File: src/rtl/arbitrate_pkg.sv
// Shared types and helpers for the arbitrate merge stage and its sibling demux.
package arbitrate_pkg;

  typedef enum logic {
    IDLE = 1'b0,
    LOCK = 1'b1
  } state_t;

  // Channel-index width; never below one bit so single-channel sel/idx buses stay legal.
  function automatic int unsigned idx_w(input int unsigned n);
    return (n > 1) ? $clog2(n) : 1;
  endfunction

endpackage

File: src/rtl/arbitrate_rr_pick.sv
// Combinational rotate-priority encoder: first requester at or after i_ptr, wrapping.
module rr_pick
  import arbitrate_pkg::*;
#(
  parameter int unsigned  INC = 2,
  localparam int unsigned IW  = idx_w(INC)
) (
  input  logic [INC-1:0] i_req,
  input  logic [IW-1:0]  i_ptr,
  output logic [IW-1:0]  o_gnt,
  output logic           o_vld
);

  // Smallest rotated distance from i_ptr wins.
  always_comb begin
    int unsigned w_best;
    int unsigned w_dist;
    o_gnt  = '0;
    w_best = INC;
    w_dist = 0;
    for (int unsigned i = 0; i < INC; i++) begin
      w_dist = (i + INC - 32'(i_ptr)) % INC;
      if (i_req[i] && (w_dist < w_best)) begin
        w_best = w_dist;
        o_gnt  = IW'(i);
      end
    end
  end

  assign o_vld = |i_req;

endmodule

File: src/rtl/arbitrate.sv
// Round-robin N-to-1 merge onto a one-entry registered output, with burst locking on in_lst.
module arbitrate
  import arbitrate_pkg::*;
#(
  parameter int unsigned  ARGW = 16,
  parameter int unsigned  INC  = 2,
  localparam int unsigned IW   = idx_w(INC)
) (
  input  logic                clk,
  input  logic                rst,
  input  logic [INC-1:0]      in_stb,
  input  logic [INC*ARGW-1:0] in_dat,
  input  logic [INC-1:0]      in_lst,
  output logic [INC-1:0]      in_rdy,
  output logic                out_stb,
  output logic [ARGW-1:0]     out_dat,
  output logic [IW-1:0]       out_idx,
  output logic                out_lst,
  input  logic                out_rdy
);

  state_t          r_state;
  logic [IW-1:0]   r_ptr;
  logic [IW-1:0]   r_lck_idx;
  logic            r_out_stb;
  logic [ARGW-1:0] r_out_dat;
  logic [IW-1:0]   r_out_idx;
  logic            r_out_lst;

  logic [IW-1:0]   w_rr_gnt;
  logic            w_rr_vld;
  logic [IW-1:0]   w_gnt;
  logic            w_vld;
  logic            w_free;
  logic            w_acc;
  logic [INC-1:0]  w_rdy;
  logic [ARGW-1:0] w_dat;
  logic            w_lst;
  logic [IW-1:0]   w_ptr_nxt;

  rr_pick #(.INC(INC)) u_pick (
    .i_req (in_stb),
    .i_ptr (r_ptr),
    .o_gnt (w_rr_gnt),
    .o_vld (w_rr_vld)
  );

  // Held reset also blocks acceptance so nothing is taken while the stage is cleared.
  assign w_free = rst & (~r_out_stb | out_rdy);
  assign w_acc  = w_vld & w_free;

  always_comb begin
    w_gnt = w_rr_gnt;
    w_vld = w_rr_vld;
    if (r_state == LOCK) begin
      w_gnt = r_lck_idx;
      w_vld = 1'b0;
      for (int unsigned i = 0; i < INC; i++) begin
        if (r_lck_idx == IW'(i)) w_vld = in_stb[i];
      end
    end
  end

  // Route the granted channel's payload and build the one-hot accept.
  always_comb begin
    w_rdy = '0;
    w_dat = '0;
    w_lst = 1'b0;
    for (int unsigned i = 0; i < INC; i++) begin
      if (w_gnt == IW'(i)) begin
        w_rdy[i] = w_acc;
        w_dat    = in_dat[ARGW*i +: ARGW];
        w_lst    = in_lst[i];
      end
    end
  end

  assign w_ptr_nxt = (w_gnt == IW'(INC - 1)) ? '0 : w_gnt + IW'(1);

  always_ff @(posedge clk or negedge rst) begin
    if (!rst) begin
      r_state   <= IDLE;
      r_ptr     <= '0;
      r_lck_idx <= '0;
      r_out_stb <= 1'b0;
      r_out_dat <= '0;
      r_out_idx <= '0;
      r_out_lst <= 1'b0;
    end else begin
      if (w_acc) begin
        r_out_stb <= 1'b1;
        r_out_dat <= w_dat;
        r_out_idx <= w_gnt;
        r_out_lst <= w_lst;
      end else if (out_rdy) begin
        r_out_stb <= 1'b0;
      end

      if (w_acc && w_lst) r_ptr <= w_ptr_nxt;

      case (r_state)
        IDLE: begin
          if (w_acc && !w_lst) begin
            r_state   <= LOCK;
            r_lck_idx <= w_gnt;
          end
        end
        LOCK: begin
          if (w_acc && w_lst) r_state <= IDLE;
        end
        default: r_state <= IDLE;
      endcase
    end
  end

  assign in_rdy  = w_rdy;
  assign out_stb = r_out_stb;
  assign out_dat = r_out_dat;
  assign out_idx = r_out_idx;
  assign out_lst = r_out_lst;

endmodule

File: config.mk
export PLATFORM = asap7
export DESIGN_NAME = arbitrate
export DESIGN_NICKNAME = d
export VERILOG_FILES = /design/src/rtl/arbitrate_pkg.sv /design/src/rtl/arbitrate_rr_pick.sv /design/src/rtl/arbitrate.sv
export SDC_FILE = /design/constraint.sdc
export NUM_CORES = 1
export LEC_CHECK = 0
export BUFFER_PORTS_ARGS = -buffer_cell BUFx2_ASAP7_75t_R
export CORE_MARGIN = 1
export CORE_UTILIZATION = 35
export CORNER = BC
export DETAILED_ROUTE_END_ITERATION = 10
export SLEW_MARGIN = 20
export SYNTH_ARGS = -nofsm -noshare
export SYNTH_HDL_FRONTEND = slang
export SYNTH_SLANG_ARGS = --single-unit
File: constraint.sdc
# times in ps, capacitances in fF
create_clock -name clk -period 210 [get_ports clk]
set_input_delay 63 -clock clk [delete_from_list [all_inputs] [get_ports clk]]
set_output_delay 63 -clock clk [all_outputs]
set_load 3 [all_outputs]
==> flow_metrics.py <==
metrics = {
    "placement": {
        "place_congestion": 0.542,
        "portBuffers": 59,
        "place_inst": 282,
        "hpwl_um": 356,
    },
    "finish": {
        "nets": 273,
        "final_cell_mix": "60 x BUFx2, 25 x AND2x2, 22 x INVx1, 22 x DFFASRHQNx1, 22 x TIEHIx1",
        "syn_to_final_growth_pct": 35.2,
        "final_cells": 289,
        "fin_util_pct": 49.9,
        "layout.cells.most_common": "BUFx2",
        "insertedDiodeCount": 0,
        "drive_above_1_share_pct": 57.9,
    },
    "cts": {
        "clk_path_buf_depth": 2,
        "htree_levels": 1,
        "clkTransAtPathRegs_ps": 29,
        "cts_tree": "built",
        "cts.root.buffer_cell": "BUFx2",
        "clock-sinks": 22,
        "insertion_delay_ps": 36,
        "numCtsBuffers": 3,
    },
    "worst_hold_path": {
        "worstHoldStart": "out_rdy",
        "whs_path_depth": 2,
        "hp-class": "primary input to flip-flop",
        "hold_end": "out_stb",
    },
    "yosys": {
        "seq_area_frac_synth_pct": 38.2,
        "synth_compound_area_share_pct": 32.3,
        "synth_xor_area_share_pct": 0,
        "synthCells": 144,
        "avgSynthCellArea_sq_um": 0.152,
        "ys_seq_elements": 22,
        "synth_cell_types": 23,
        "synth_area_sq_um": 21.8,
        "synthSimpleGateAreaFrac_pct": 19.8,
        "synthAdderAreaFrac_pct": 0,
        "synth_comb_area_leader": "compound AO/OA/AOI/OAI gates",
        "yosysWarnings": 1,
    },
    "sta": {
        "hold_violations": 0,
        "fmax_mhz": 4230,
        "slew_headroom_pct": 83.7,
        "worst_slack_ps": -26.5,
        "grt_setup_unrepaired": "yes",
        "fin_crit_ps": 236,
        "setup_viol": 2,
        "slew_viol_final": 0,
        "skew_ps": 2.74,
        "min_period_over_period_pct": 113,
        "worst_pin_slew_ps": 52.3,
    },
    "critical_path": {
        "reg2reg_depth": 6,
        "path_cells": "AND2x2 -> AO211x2 -> AND3x4 -> BUFx6f",
        "timing.rr.start": "r_lck_idx",
        "path_class": "flip-flop to output port",
        "end_kind": "output port",
        "slowest_stage": "DFFASRHQNx1",
        "required_ps": 147,
        "crit_arrival_ps": 173,
        "rr_endpoint": "out_dat[6]",
        "r2r_slack_ps": 3,
        "start_kind": "flip-flop",
        "slowest_delay_ps": 61,
        "path_max_fanout": 5,
    },
    "run_status": {
        "violations": "negative setup slack",
        "status": "finished, violations left",
    },
    "global_routing": {
        "m2_usage_pct": 12.3,
        "grt_busiest_layer": "M2",
        "grt_pass1_vias": 1612,
        "track_usage_pct": 5.85,
        "grt.overflow.total": 0,
        "grt_pass1_wl_um": 732,
        "grt_util_m3_pct": 11.3,
        "grtUsagem4_pct": 1.65,
        "grt_max_degree": 23,
    },
    "floorplan": {
        "num_rows": 28,
        "initial_core_util_pct": 36.9,
        "die_h_um": 9.90,
        "fp.dieW_um": 9.90,
        "fp.dieArea_sq_um": 97.9,
        "ios": 60,
        "core_area_sq_um": 59.2,
    },
    "drt": {
        "routed_wl_um": 460,
        "wl_m2_um": 172,
        "vias_per_cell": 5.54,
        "drtAntennaViolNets": 0,
        "firstDrtPassIters": 3,
        "wl_m3_um": 214,
        "drc_errors": 0,
        "dr.first_iter.drc_count": 51,
        "vias": 1602,
        "wl_m4_um": 36,
        "wl_per_cell_um": 1.59,
    },
    "run": {
        "cap_viol_max_count": 0,
    },
    "pwr": {
        "ir_drop_uv": 5940,
        "powerDensity_mw_per_mm2": 37200,
        "leakagePower_nw": 15.2,
    },
}
## per-layer routing
layer  vias to the layer above  part of all wire, %
M2                         832                   37
M1                         629                    -
M4                          41                  7.8
M3                         100                   47
M6                           0                    0
M5                           0                  7.8
M7                           -                    0
## synth_stat cells (all sizes together)
library cell,count,area share [%]
OAI22,1,0.67
DFFASRHQN,22,38
AND3,4,1.6
AND2,34,16
AOI21,3,1.6
TIEHI,1,0.20
BUF,9,5.1
INV,22,4.4
NOR2,1,0.67
OA21,2,0.94
AO211,2,2.1
NAND2,3,1.5
OA31,16,16
OA221,1,1.1
OAI21,2,1.1
AOI211,1,0.80
AO21,20,8.0
## critical path: cells and delay by family, from the launching register on
| family | cells | cell delay, ps |
|---|---|---|
| AO/OA/AOI/OAI | 1 | 19 |
| AND/OR/NAND/NOR | 2 | 44 |
| flip-flops | 1 | 61 |
| buffers and inverters | 1 | 13 |
## sequential cells by signal, indices dropped and copies added (netlist names)
signal	flops
out_stb	1
out_dat	16
r_ptr	1
r_lck_idx	1
out_idx	1
out_lst	1
r_state	1
## how the worst max path moves through the flow
stage | endpoint | start | cells past startpoint
final | in_rdy[1] | r_lck_idx | 4
after global routing | in_rdy[1] | r_lck_idx | 4
after CTS | in_rdy[0] | r_lck_idx | 4
after detailed placement | in_rdy[0] | in_stb[0] | 5
after global placement | in_rdy[0] | in_stb[0] | 5
after floorplan | in_rdy[1] | r_state | 5
## per-stage QoR
stage / setup TNS, ps / instance area [sq um] / power (mW) / setup slack (ps) / hold WS (ps)
global placement: -52.5 / 28.8 / 1.00 / -4.45 / 39.5
floorplan: 0 / 22.9 / 0.882 / 0.341 / 38.4
global route: -67.2 / 29.5 / 1.14 / -32.5 / 29.4
CTS: -61.3 / 29.3 / 1.10 / -31.2 / 30.6
detailed placement: -74.1 / 28.8 / 1.00 / -5.39 / 40.9
finish: -52.1 / 29.5 / 1.10 / -26.5 / 31.2
## final cells by class
cell class	instances	area [sq um]
tie	22	0.962
clock buffer	4	0.394
tap	56	1.63
multi-input combinational	90	11.5
sequential	22	8.34
fill	371	29.7
timing repair buffer	73	5.73
inverter	22	0.962
## what timing repair did
item,4_1_cts,5_1_grt
hold buffers,0,0
pin swaps,1,3
resized for setup,3,1
setup buffers,1,2
endpoints found under the setup margin,2,7
## where the power goes
group          switching (mW)  leakage [nW]  internal, mW
clock network          0.0505         0.283        0.0410
registers              0.0383          2.69         0.274
logic                   0.334          12.3         0.359
total                   0.423          15.2         0.674
## kinds of logic after synthesis
family | Yosys count
AO/OA/AOI/OAI | 48
AND/OR/NAND/NOR | 42
buffers and inverters | 31
flip-flops | 22
other | 1
(Power assumes the default switching activity.)
